<file path="config.mk">
export PLATFORM = ihp-sg13g2
export DESIGN_NAME = npc_unit_flat
export DESIGN_NICKNAME = d
export VERILOG_FILES = /design/src/rtl/npc_pkg.sv /design/src/rtl/npc_if.sv /design/src/rtl/npc_ras.sv /design/src/rtl/npc_unit.sv /design/src/flat_wrapper.sv
export SDC_FILE = /design/constraint.sdc
export NUM_CORES = 1
export LEC_CHECK = 0
export BUFFER_PORTS_ARGS = -buffer_cell sg13g2_buf_2
export CAP_MARGIN = 20
export CORE_MARGIN = 30
export CORE_UTILIZATION = 45
export DETAILED_ROUTE_END_ITERATION = 10
export GPL_ROUTABILITY_DRIVEN = 0
export GPL_TIMING_DRIVEN = 0
export PLACE_DENSITY = 0.78
export SYNTH_ARGS = -nofsm -noshare
export SYNTH_HDL_FRONTEND = slang
export SYNTH_HIERARCHICAL = 1
export SYNTH_SLANG_ARGS = --single-unit
export TNS_END_PERCENT = 100
</file>
<file path="constraint.sdc">
create_clock -name clk -period 1.5 [get_ports clk]
set_clock_uncertainty 0.1 [all_clocks]
set_input_delay 0.15 -clock clk [delete_from_list [all_inputs] [get_ports clk]]
set_output_delay 0.15 -clock clk [all_outputs]
set_load 0.01 [all_outputs]
</file>
<file path="src/rtl/npc_pkg.sv">
// Shared constants and redirect-source encoding for the next-PC generator.
package npc_pkg;

  localparam logic [31:0] RESET_PC  = 32'h0000_0000;
  localparam int          RAS_DEPTH = 4;
  localparam int          RAS_PTR_W = $clog2(RAS_DEPTH);
  localparam int          RAS_CNT_W = $clog2(RAS_DEPTH) + 1;

  typedef enum logic [2:0] {
    SRC_SEQ,
    SRC_BR,
    SRC_JR,
    SRC_JMP,
    SRC_PEND
  } npc_src_e;

endpackage

</file>
<file path="src/rtl/npc_if.sv">
// Fetch-redirect bundle between the pipeline (master) and the next-PC unit (slave).
interface npc_if;

  logic [31:0] PC;
  logic        PC_Write_Final;
  logic        br_valid;
  logic        br_taken;
  logic [31:0] br_target;
  logic        jmp_valid;
  logic        jmp_link;
  logic [31:0] jmp_target;
  logic [31:0] link_addr;
  logic        jr_valid;
  logic        jr_ra;
  logic        jr_tgt_rdy;
  logic [31:0] jr_target;
  logic [31:0] NPC;
  logic        flush;
  logic        jr_wait;

  modport master (
    output PC, PC_Write_Final, br_valid, br_taken, br_target,
           jmp_valid, jmp_link, jmp_target, link_addr,
           jr_valid, jr_ra, jr_tgt_rdy, jr_target,
    input  NPC, flush, jr_wait
  );

  modport slave (
    input  PC, PC_Write_Final, br_valid, br_taken, br_target,
           jmp_valid, jmp_link, jmp_target, link_addr,
           jr_valid, jr_ra, jr_tgt_rdy, jr_target,
    output NPC, flush, jr_wait
  );

endinterface

</file>
<file path="src/rtl/npc_ras.sv">
// Circular return-address stack; a push at full depth overwrites the oldest entry.
module npc_ras
  import npc_pkg::*;
(
  input  logic                 clk,
  input  logic                 rst,
  input  logic                 i_push,
  input  logic [31:0]          i_push_addr,
  input  logic                 i_pop,
  output logic [31:0]          o_top,
  output logic [RAS_CNT_W-1:0] o_count
);

  logic [31:0]          r_stack [RAS_DEPTH];
  logic [RAS_PTR_W-1:0] r_ptr;
  logic [RAS_CNT_W-1:0] r_count;
  logic [RAS_PTR_W-1:0] w_top_idx;
  logic                 w_full;
  logic                 w_empty;

  // r_ptr names the next free slot, so the top lives one below it.
  assign w_top_idx = r_ptr - RAS_PTR_W'(1);
  assign w_full    = (r_count == RAS_CNT_W'(RAS_DEPTH));
  assign w_empty   = (r_count == '0);
  assign o_top     = r_stack[w_top_idx];
  assign o_count   = r_count;

  always_ff @(posedge clk) begin
    if (rst) begin
      r_ptr   <= '0;
      r_count <= '0;
    end else if (i_push) begin
      r_ptr <= r_ptr + RAS_PTR_W'(1);
      if (!w_full)
        r_count <= r_count + RAS_CNT_W'(1);
    end else if (i_pop && !w_empty) begin
      r_ptr   <= w_top_idx;
      r_count <= r_count - RAS_CNT_W'(1);
    end
  end

  always_ff @(posedge clk) begin
    if (i_push)
      r_stack[r_ptr] <= i_push_addr;
  end

endmodule

</file>
<file path="src/rtl/npc_unit.sv">
// Next-PC select with stall-held redirects; `define NPC_RAS_EN adds a return-address
// stack so `jr $ra` can redirect before its operand is forwarded.
module npc_unit
  import npc_pkg::*;
(
  input  logic clk,
  input  logic rst,
  npc_if.slave bus
);

  logic                 r_pend_v;
  logic [31:0]          r_pend_pc;
  logic                 w_br_go;
  logic                 w_jr_go;
  logic                 w_live;
  logic                 w_ras_pred;
  logic [31:0]          w_ras_top;
  logic [31:0]          w_tgt;
  logic [31:0]          w_pc_plus4;
  npc_src_e             w_src;

`ifdef NPC_RAS_EN
  logic                 w_push;
  logic                 w_pop;
  logic [RAS_CNT_W-1:0] w_ras_count;

  // A live redirect is always accepted: it either reaches NPC now or is parked.
  assign w_push     = (w_src == SRC_JMP) & bus.jmp_link;
  assign w_pop      = (w_src == SRC_JR) & bus.jr_ra;
  assign w_ras_pred = bus.jr_ra & ~bus.jr_tgt_rdy & (w_ras_count != '0);

  npc_ras u_ras (
    .clk         (clk),
    .rst         (rst),
    .i_push      (w_push),
    .i_push_addr (bus.link_addr),
    .i_pop       (w_pop),
    .o_top       (w_ras_top),
    .o_count     (w_ras_count)
  );
`else
  logic w_unused_ras;

  assign w_ras_pred   = 1'b0;
  assign w_ras_top    = '0;
  assign w_unused_ras = &{1'b0, bus.jmp_link, bus.jr_ra, bus.link_addr};
`endif

  assign w_br_go    = bus.br_valid & bus.br_taken;
  assign w_jr_go    = bus.jr_valid & (bus.jr_tgt_rdy | w_ras_pred);
  assign w_pc_plus4 = bus.PC + 32'd4;

  // A parked redirect masks everything younger in ID/EX.
  always_comb begin
    w_src = SRC_SEQ;
    w_tgt = '0;
    if (r_pend_v) begin
      w_src = SRC_PEND;
    end else if (w_br_go) begin
      w_src = SRC_BR;
      w_tgt = bus.br_target;
    end else if (w_jr_go) begin
      w_src = SRC_JR;
      w_tgt = bus.jr_tgt_rdy ? bus.jr_target : w_ras_top;
    end else if (bus.jmp_valid) begin
      w_src = SRC_JMP;
      w_tgt = bus.jmp_target;
    end
  end

  assign w_live = (w_src == SRC_BR) | (w_src == SRC_JR) | (w_src == SRC_JMP);

  always_comb begin
    case (w_src)
      SRC_PEND: bus.NPC = r_pend_pc;
      SRC_SEQ:  bus.NPC = w_pc_plus4;
      default:  bus.NPC = w_tgt;
    endcase
  end

  assign bus.flush   = bus.PC_Write_Final & (r_pend_v | w_live);
  assign bus.jr_wait = bus.jr_valid & ~bus.jr_tgt_rdy & ~w_ras_pred & ~r_pend_v & ~w_br_go;

  always_ff @(posedge clk) begin
    if (rst) begin
      r_pend_v  <= 1'b0;
      r_pend_pc <= '0;
    end else if (r_pend_v) begin
      if (bus.PC_Write_Final)
        r_pend_v <= 1'b0;
    end else if (w_live && !bus.PC_Write_Final) begin
      r_pend_v  <= 1'b1;
      r_pend_pc <= w_tgt;
    end
  end

endmodule

</file>
<file path="src/flat_wrapper.sv">
// flat-port wrapper written by rule: the top's interface ports become plain ports
module npc_unit_flat import npc_pkg::*;
  (clk, rst, bus_PC, bus_PC_Write_Final, bus_br_valid, bus_br_taken, bus_br_target, bus_jmp_valid, bus_jmp_link, bus_jmp_target, bus_link_addr, bus_jr_valid, bus_jr_ra, bus_jr_tgt_rdy, bus_jr_target, bus_NPC, bus_flush, bus_jr_wait);
  npc_if bus_i ();
  input  logic clk;
  input  logic rst;
  input wire logic [$bits(bus_i.PC)-1:0] bus_PC;
  input wire logic [$bits(bus_i.PC_Write_Final)-1:0] bus_PC_Write_Final;
  input wire logic [$bits(bus_i.br_valid)-1:0] bus_br_valid;
  input wire logic [$bits(bus_i.br_taken)-1:0] bus_br_taken;
  input wire logic [$bits(bus_i.br_target)-1:0] bus_br_target;
  input wire logic [$bits(bus_i.jmp_valid)-1:0] bus_jmp_valid;
  input wire logic [$bits(bus_i.jmp_link)-1:0] bus_jmp_link;
  input wire logic [$bits(bus_i.jmp_target)-1:0] bus_jmp_target;
  input wire logic [$bits(bus_i.link_addr)-1:0] bus_link_addr;
  input wire logic [$bits(bus_i.jr_valid)-1:0] bus_jr_valid;
  input wire logic [$bits(bus_i.jr_ra)-1:0] bus_jr_ra;
  input wire logic [$bits(bus_i.jr_tgt_rdy)-1:0] bus_jr_tgt_rdy;
  input wire logic [$bits(bus_i.jr_target)-1:0] bus_jr_target;
  output wire logic [$bits(bus_i.NPC)-1:0] bus_NPC;
  output wire logic [$bits(bus_i.flush)-1:0] bus_flush;
  output wire logic [$bits(bus_i.jr_wait)-1:0] bus_jr_wait;
  assign bus_i.PC = bus_PC;
  assign bus_i.PC_Write_Final = bus_PC_Write_Final;
  assign bus_i.br_valid = bus_br_valid;
  assign bus_i.br_taken = bus_br_taken;
  assign bus_i.br_target = bus_br_target;
  assign bus_i.jmp_valid = bus_jmp_valid;
  assign bus_i.jmp_link = bus_jmp_link;
  assign bus_i.jmp_target = bus_jmp_target;
  assign bus_i.link_addr = bus_link_addr;
  assign bus_i.jr_valid = bus_jr_valid;
  assign bus_i.jr_ra = bus_jr_ra;
  assign bus_i.jr_tgt_rdy = bus_jr_tgt_rdy;
  assign bus_i.jr_target = bus_jr_target;
  assign bus_NPC = bus_i.NPC;
  assign bus_flush = bus_i.flush;
  assign bus_jr_wait = bus_i.jr_wait;
  npc_unit u_core (.clk(clk), .rst(rst), .bus(bus_i));
endmodule
</file>
==> flow_summary.toml, run 1 <==
[status]
outcome = "finished, violations left"
violations = "negative setup slack"

[drt]
ant_nets = 0
wl_per_cell_um = 29.78
drt_iter0_drc = 193
vias_per_cell = 5.863
drt-pass1-iter-count = 5
drc_errors = 0
wl_um = 22010
num_vias = 4333

[yosys]
synth_cells = 481
synth_warnings = 4
synth_seq_area_share_pct = 27.18
synth_seq_cells = 33
synth_flop_cell = "dfrbpq_1"
synth.distinct_cells = 27
avgSynthCellArea_sq_um = 12.37
syn_area_sq_mm = 0.005948

[floorplan]
die_y_um = 175.0
initial_core_util_pct = 45.72
num_tap_cells = 0
io_pins = 204
fp.dieW_um = 175.0
rows = 30
dieArea_sq_mm = 0.03061
coreArea_sq_mm = 0.01301

[critical_path]
worstPathArrival_ns = 1.27
cp.required_ns = 1.25
timing.rr.start = "u_core/r_pend_v"
cp_top_family = "simple AND/OR/NAND/NOR gates"
crit_fanout = 7
reg2reg_to = "u_core/r_pend_pc[16]"
crit_path_end_kind = "output port"
criticalPathCategory = "in -> out"
cp-start-kind = "primary input"
crit_buf_inv = 4
slowest_delay_ns = 0.16
r2r_setup_slack_ns = 0.19
cp_slowest_cell = "nand4_1"
r2r_cells = 7
crit_chain = "buf_16, nand4_1, nor4_2, buf_2, buf_8, nand4_1, xor2_1, o21ai_1, buf_2"

[min_path]
hold_class = "in -> reg"
worstHoldStart = "bus_br_target[3]"
min_to = "u_core/r_pend_pc[3]"
holdPathStages = 4

[global_route]
grt_use_total_pct = 9.358
overflow = 0
antenna_found_initial = 0
grt_pass1_wl_um = 32050
grt_pass1_vias = 4579
grt_max_degree = 9

[sta]
tightest_slew_ns = 0.2711
fin_crit_ns = 1.523
rsz0062_at_grt = "true"
max_freq_mhz = 656.4
setup-tns-final_ns = -0.03052
relSlewSlack_pct = 89.19
slew_violations = 0
drv_fanout = 0
post-route-worst-setup-slack_ns = -0.02348
min_period_over_period_pct = 101.6
setup_viol = 3
hold_violations = 0

[place]
dp_hpwl_um = 18520
placed_cell_area_sq_mm = 0.007931
io_buffers = 165
dp.cells = 713

[cells_and_area]
final_nets = 904
nFillCells = 702
areaGrowthSynthToFinish_pct = 46.40
multi_input_area_sq_mm = 0.003966
final_cells = 739
drive_above_1_share_pct = 31.53
final_util_pct = 66.93
antenna-diode-count = 0
seq_area_sq_mm = 0.001618
fin_area_sq_mm = 0.008707

[clocking]
cts_root_buffer = "buf_4"
cts_buffers = 9
cts_tree = "done"
htreeDepth = 3
clk_latency_ns = 0.22
path_clk_slew_ns = 0.04
clock_sinks = 33
clock_path_buffers = 2

[pwr]
irDropWorstVdd_mv = 5.430
p_per_area_mw_per_mm2 = 290.6
p_leak_nw = 323.2

[job]
drv_cap = 0
==> cell families (layout without fill, tap and decap cells) <==
family	Yosys count	after routing	synth area share, %
AOI/OAI and AO/OA	117	117	18.61
xor gates and xnor gates	29	29	7.078
buffers and inverters	47	273	6.285
DFF	33	33	27.18
muxes	22	22	6.712
other	1	33	0.1220
and+or+nand+nor	232	232	34.02
==> worst register-to-register path, stage by stage, from the launching register on <==
cell      delay, ns
dfrbpq_2       0.22
nor3_1         0.17
buf_2          0.14
buf_2          0.14
buf_2          0.12
buf_2          0.13
nand2_1        0.09
a21oi_1        0.08
==> what timing repair did <==
| item | CTS | global route |
|---|---|---|
| gates cloned | 0 | 0 |
| endpoints found under the hold margin | 1 | 0 |
| endpoints found under the setup margin | 35 | 36 |
| setup buffers | 8 | 3 |
| hold buffers | 1 | 0 |
| pin swaps | 14 | 17 |
| resized for setup | 51 | 33 |
==> metal layers <==
layer,up-vias,track usage [%],routed length [um]
Metal3,159,15.56,10190
Metal2,1995,21.89,10820
Metal4,4,0.7211,950
Metal1,2175,-,-
Metal5,-,0,45
==> where the power goes <==
group          total (mW)  internal (mW)  switching (mW)
logic               0.798          0.394           0.403
registers            1.26           1.25          0.0156
clock network       0.469          0.234           0.235
==> registers in the layout (all words and copies together) (netlist names) <==
| signal | count |
|---|---|
| u_core/r_pend_pc | 32 |
| u_core/r_pend_v | 1 |
==> synthesized netlist by cell type, types with 8 or more instances <==
library cell	n	area, sq um
nand2_1	96	696.7
o21ai_1	73	662.3
nand3_1	42	381.0
buf_1	34	246.8
dfrbpq_1	33	1617
a21oi_1	31	281.2
nand2b_1	30	272.2
mux2_1	22	399.2
xor2_1	22	319.3
and2_1	12	108.9
nand4_1	11	119.8
nor3_1	11	99.79
nor2_1	10	72.58
buf_2	8	72.58
nand3b_1	8	101.6
==> area by class of cell <==
class                   instances  area share [%]
multi-input cells             400           45.55
repair buffers                212           26.11
flip-flops and latches         33           18.59
plain buffers                  42           4.876
tie cells                      33           2.751
clock buffers                   9           1.500
clock inverters                 7          0.4376
inverters                       3          0.1875
==> metrics by stage <==
| stage | total power, mW | setup WS (ns) | hold WS, ns |
|---|---|---|---|
| final | 2.531 | -0.02348 | 0.1136 |
| after global routing | 2.646 | -0.08869 | 0.09439 |
| after CTS | 2.502 | -0.03444 | 0.09586 |
| after detailed placement | 1.997 | -0.5549 | 0.1854 |
| after global placement | 1.951 | -0.3306 | 0.1837 |
| after floorplan | 1.641 | 0.1108 | 0.1087 |
==> worst max path at each step <==
stage,depth (start not counted),endpoint,slack [ns],start
detailed placement,10,bus_NPC[28],-0.55,bus_PC[3]
CTS,9,bus_NPC[31],-0.03,bus_PC[14]
global route,10,bus_NPC[31],-0.09,bus_PC[5]
floorplan,7,bus_NPC[27],0.11,bus_PC[5]
finish,9,bus_NPC[31],-0.02,bus_PC[14]
global placement,8,bus_NPC[31],-0.33,bus_PC[3]
==> cell usage in the layout, fill, tap and decap left out <==
master,instances
and2_1,12
xor2_1,22
nor3_2,1
or3_1,1
xnor2_1,7
buf_8,17
nor4_1,1
tiehi,33
mux2_1,22
nand3_1,42
nor4_2,2
nor2_2,1
buf_4,20
nand3b_1,8
inv_1,10
nor2_1,9
buf_2,185
a221oi_1,6
dlygate4sd3_1,1
a22oi_1,7
nor3_1,10
o21ai_1,73
nand2_1,95
dfrbpq_2,1
buf_16,4
nand2_2,1
nand2b_1,30
and3_1,7
buf_1,36
a21oi_1,31
nand4_1,11
dfrbpq_1,32
or4_2,1
Power figures use the tool's default switching activity.
==> inputs of run 2 (changes only) <==
--- a/config.mk
+++ b/config.mk
@@ -9,6 +9,7 @@
 export CAP_MARGIN = 20
 export CORE_MARGIN = 30
 export CORE_UTILIZATION = 45
+export CTS_CLUSTER_DIAMETER = 120
 export DETAILED_ROUTE_END_ITERATION = 10
 export GPL_ROUTABILITY_DRIVEN = 0
 export GPL_TIMING_DRIVEN = 0
==> constraint.sdc (replaced) <==
create_clock -name clk -period 1.97 [get_ports clk]
set_clock_uncertainty 0.1 [all_clocks]
set_input_delay 0.197 -clock clk [delete_from_list [all_inputs] [get_ports clk]]
set_output_delay 0.197 -clock clk [all_outputs]
set_load 0.01 [all_outputs]
==> run 2 against run 1 <==
  * Hold slack worse by 0.084 ns
  * Critical endpoint is now bus_NPC[17]
  * Sequential share of layout area up 1.3 points
  * The flow now finishes without violations
  * Power down 26%
  * Via count down 1.2%
  * Combinational power down 31%
  * Utilization down 4.5 points
  * Cell count down 1.1%
  * Die area unchanged
==> flow_summary.toml, run 2 (synthesized netlist as in run 1, its figures left out) <==
[status]
outcome = "finished, final reports clean"

[cells_and_area]
areaGrowthSynthToFinish_pct = 36.55
top_register = "u_core/r_pend_pc"
mostFrequentLayoutCell = "buf_2"
fin_area_sq_mm = 0.008121
top_regs = "u_core/r_pend_pc (32), u_core/r_pend_v (1)"
drive_above_1_share_pct = 25.99
nFillCells = 770
antenna-diode-count = 0
final_cells = 731
layout_common_cells = "buf_2 (177), nand2_1 (96), o21ai_1 (73)"
largest_register_ffs = 32
final_nets = 896
final_util_pct = 62.43

[sta]
post-route-worst-setup-slack_ns = 0.1138
tightest_slew_ns = 0.4075
max_freq_mhz = 538.7
rsz0062_at_grt = "false"
fin_crit_ns = 1.856
setup_viol = 0
relSlewSlack_pct = 83.75
slew_violations = 0
drv_fanout = 0
min_period_over_period_pct = 94.22
hold_violations = 0

[drt]
vias_per_cell = 5.859
wl_um = 21470
drt-pass1-iter-count = 4
num_vias = 4283
ant_nets = 0
drt_iter0_drc = 204
wl_per_cell_um = 29.37
drc_errors = 0

[global_route]
use_metal4_pct = 0.5336
use_metal2_pct = 21.40
grt_use_total_pct = 9.193
grt_pass1_wl_um = 31440
grt_busiest_layer = "Metal2"
grt_pass1_vias = 4542
grtUsagemetal3_pct = 15.50
grt_max_degree = 9
antenna_found_initial = 0
overflow = 0

[floorplan]
coreArea_sq_mm = 0.01301
die_y_um = 175.0
dieArea_sq_mm = 0.03061
rows = 30
num_tap_cells = 0
fp.dieW_um = 175.0
initial_core_util_pct = 45.72
io_pins = 204

[pwr]
p_int_mw = 1.381
clkPwrFrac_pct = 19.1
p_per_area_mw_per_mm2 = 230.6
pwr-share-comb_pct = 29.6
p_total_mw = 1.873
pwr-share-seq_pct = 51.3
power_switching_mw = 0.4910
irDropWorstVdd_mv = 5.583
p_leak_nw = 335.9
switching_share_pct = 26.22

[critical_path]
r2r_cells = 8
cp-start-kind = "primary input"
crit_fanout = 8
crit_path_end_kind = "output port"
timing.rr.start = "u_core/r_pend_v"
cp.required_ns = 1.67
path_common_cell = "buf_1"
worstPathArrival_ns = 1.56
slowest_delay_ns = 0.21
reg2reg_to = "u_core/r_pend_pc[15]"
criticalPathCategory = "in -> out"
crit_chain = "buf_2, and2_1, buf_1, buf_2, or4_1, buf_1, buf_1, buf_1, o21ai_1, buf_2"
r2r_setup_slack_ns = 0.46
cp_slowest_cell = "buf_1"

[clocking]
htreeDepth = 3
path_clk_slew_ns = 0.04
clock_path_buffers = 2
cts_tree = "done"
cts_root_buffer = "buf_4"
cts_buffers = 9
clk_latency_ns = 0.23
clock_sinks = 33

[place]
io_buffers = 165
post-place-ws_ns = -0.1789
dp_hpwl_um = 18520
dp.cells = 713
placed_cell_area_sq_mm = 0.007931

[min_path]
holdPathStages = 2
hold_class = "in -> reg"
min_to = "u_core/r_pend_v"
worstHoldStart = "bus_PC_Write_Final"

[job]
drv_cap = 0
==> run 2: cell types whose count changed in the layout (fill, tap and decap cells not counted), sizes merged <==
cell	previous run	this run
buf	262	255
dlygate4sd3	1	0
==> run 2: per-layer routing <==
metal	routed length (um)	part of all wire, %
Metal5	22	0.10
Metal4	893	4.2
Metal3	10130	47
Metal2	10420	49
==> run 2: worst max path at each step <==
stage / from / end / slack (ns) / cells after the start
floorplan: bus_PC[5] / bus_NPC[27] / 0.49 / 7
global placement: bus_PC[3] / bus_NPC[31] / 0.05 / 8
detailed placement: bus_PC[3] / bus_NPC[28] / -0.18 / 10
CTS: bus_jr_valid / bus_NPC[29] / 0.04 / 10
global route: u_core/r_pend_v / bus_NPC[14] / 0.02 / 8
finish: bus_jr_valid / bus_NPC[17] / 0.11 / 10
==> run 2: layout make-up <==
class                   instances  area [sq um]  share of cell area (%)
plain buffers                  44         357.4                   4.401
clock buffers                   9         130.6                   1.609
clock inverters                 7         38.10                  0.4692
inverters                       3         16.33                  0.2011
multi-input cells             400          3950                   48.64
flip-flops and latches         33          1617                   19.91
tie cells                      33         239.5                   2.949
repair buffers                202          1773                   21.83
==> run 2: worst max-delay path: cells and delay by family <==
family | cells | cell delay, ns
buffers and inverters | 7 | 1.04
AND/OR/NAND/NOR | 2 | 0.21
AO/OA/AOI/OAI | 1 | 0.12
==> run 2: timing repair <==
item                                    CTS  global route
pin swaps                                 1             0
hold buffers                              0             0
gates cloned                              0             0
endpoints found under the setup margin    8            16
gates resized for setup                   0             3
setup buffers                             2             0
hold endpoints to repair                  0             0
==> run 2: power groups by stage <==
stage               logic (mW)  registers (mW)  clock network, mW
global route             0.605           0.961              0.393
CTS                      0.552           0.960              0.362
finish                   0.554           0.960              0.358
floorplan                0.282           0.967                  0
detailed placement       0.549           0.971                  0
global placement         0.516           0.969                  0
==> run 2: through the flow <==
step	TNS [ns]	hold slack, ns
after detailed placement	-0.9756	0.1854
after floorplan	0	0.1557
after CTS	0	0.01551
final	0	0.02975
after global routing	0	0.01265
after global placement	0	0.1837
==> inputs of run 3 (changes only) <==
--- a/config.mk
+++ b/config.mk
@@ -13,6 +13,7 @@
 export DETAILED_ROUTE_END_ITERATION = 10
 export GPL_ROUTABILITY_DRIVEN = 0
 export GPL_TIMING_DRIVEN = 0
+export MAX_ROUTING_LAYER = Metal4
 export PLACE_DENSITY = 0.78
 export SYNTH_ARGS = -nofsm -noshare
 export SYNTH_HDL_FRONTEND = slang
==> run 3 against run 2 <==
  * Cell count is the same
  * Clock power grew 1%
  * Hold slack lost 0.0019 ns
==> flow_summary.toml, run 3 (synthesized netlist as in run 1, its figures left out) <==
[status]
outcome = "finished, final reports clean"

[sta]
fin_crit_ns = 1.838
tightest_slew_ns = 0.3958
relSlewSlack_pct = 84.22
hold_violations = 0
setup_viol = 0
min_period_over_period_pct = 93.31
drv_fanout = 0
setup-tns-final_ns = 0
slew_violations = 0
rsz0062_at_grt = "false"
max_freq_mhz = 544.0

[floorplan]
rows = 30
initial_core_util_pct = 45.72
coreArea_sq_mm = 0.01301
dieArea_sq_mm = 0.03061
die_y_um = 175.0
fp.dieW_um = 175.0
num_tap_cells = 0
io_pins = 204

[cells_and_area]
mostFrequentLayoutCell = "buf_2"
areaGrowthSynthToFinish_pct = 36.55
largest_register_ffs = 32
top_register = "u_core/r_pend_pc"
final_nets = 896
top_regs = "u_core/r_pend_pc (32), u_core/r_pend_v (1)"
final_cells = 731
layout_common_cells = "buf_2 (177), nand2_1 (96), o21ai_1 (73)"
antenna-diode-count = 0
drive_above_1_share_pct = 25.99
fin_area_sq_mm = 0.008121

[clocking]
clock_path_buffers = 2
hold_buffers = 0
path_clk_slew_ns = 0.04
htreeDepth = 3
cts_buffers = 9
cts_root_buffer = "buf_4"
clk_latency_ns = 0.23
cts_tree = "done"
clock_sinks = 33

[critical_path]
timing.rr.start = "u_core/r_pend_v"
cp.required_ns = 1.67
worstPathArrival_ns = 1.54
criticalPathCategory = "in -> out"
crit_fanout = 8
r2r_cells = 8
cp-start-kind = "primary input"
r2r_setup_slack_ns = 0.47
crit_path_end_kind = "output port"
reg2reg_to = "u_core/r_pend_pc[23]"

[min_path]
min_to = "u_core/r_pend_v"
worstHoldStart = "bus_PC_Write_Final"
holdPathStages = 2
hold_class = "in -> reg"

[place]
io_buffers = 165
placed_cell_area_sq_mm = 0.007931
dp.cells = 713
dp_hpwl_um = 18520

[global_route]
grt_max_degree = 9
grt_use_total_pct = 12.73
antenna_found_initial = 0
grt_pass1_wl_um = 31540
grt_pass1_vias = 4562
overflow = 0

[drt]
vias_per_cell = 5.865
drt_iter0_drc = 178
wl_um = 21410
num_vias = 4287
ant_nets = 0
wl_per_cell_um = 29.29
drt-pass1-iter-count = 4
drc_errors = 0

[pwr]
p_leak_nw = 335.9
p_per_area_mw_per_mm2 = 230.9
irDropWorstVdd_mv = 5.584

[job]
drv_cap = 0
-- run 3: cell counts in the layout (fill, tap and decap cells not counted) --
Identical to the previous run, type by type.
-- run 3: repair_timing --
item,CTS,global route
gates resized for setup,0,3
endpoints found under the setup margin,8,16
pin swaps,1,0
setup buffers,2,0
-- run 3: stage by stage --
step | power (mW) | worst slack, ns | hold WS, ns | util [%]
6_report | 1.875 | 0.1319 | 0.02786 | 62.43
3_5_place_dp | 1.520 | -0.1789 | 0.1854 | 60.96
4_1_cts | 1.873 | 0.03546 | 0.01551 | 62.38
5_1_grt | 1.961 | 0.02147 | 0.01486 | 62.43
2_1_floorplan | 1.249 | 0.4868 | 0.1557 | -
3_3_place_gp | 1.486 | 0.04541 | 0.1837 | 59.01
-- run 3: per-layer routing --
metal	part of all wire, %	wire length [um]	vias up	global-route usage (%)
Metal5	0	0	-	-
Metal4	5.7	1213	0	0.7932
Metal2	47	10050	1966	21.13
Metal3	47	10150	167	15.49
Metal1	-	-	2154	-
-- run 3: worst max path at each step --
stage / endpoint / cells past startpoint / slack, ns / from
CTS: bus_NPC[29] / 10 / 0.04 / bus_jr_valid
global route: bus_NPC[14] / 8 / 0.02 / u_core/r_pend_v
floorplan: bus_NPC[27] / 7 / 0.49 / bus_PC[5]
finish: bus_NPC[17] / 10 / 0.13 / bus_jr_valid
global placement: bus_NPC[31] / 8 / 0.05 / bus_PC[3]
detailed placement: bus_NPC[28] / 10 / -0.18 / bus_PC[3]
-- run 3: power by group --
part | internal, mW | switching (mW) | total [mW]
Clock | 0.178 | 0.184 | 0.362
Sequential | 0.950 | 0.0105 | 0.960
Combinational | 0.254 | 0.300 | 0.553
-- run 3: cell type report --
| class | instances | area [sq um] |
|---|---|---|
| inverter | 3 | 16.33 |
| fill | 770 | 4888 |
| buffer | 44 | 357.4 |
| multi-input combinational | 400 | 3950 |
| sequential | 33 | 1617 |
| clock inverter | 7 | 38.10 |
| clock buffer | 9 | 130.6 |
| timing repair buffer | 202 | 1773 |
| tie | 33 | 239.5 |
-- run 3: critical path, cell delays in order --
cell	delay (ns)
buf_2	0.07
and2_1	0.11
buf_1	0.11
buf_2	0.16
or4_1	0.10
buf_1	0.20
buf_1	0.16
buf_1	0.21
o21ai_1	0.12
buf_2	0.10
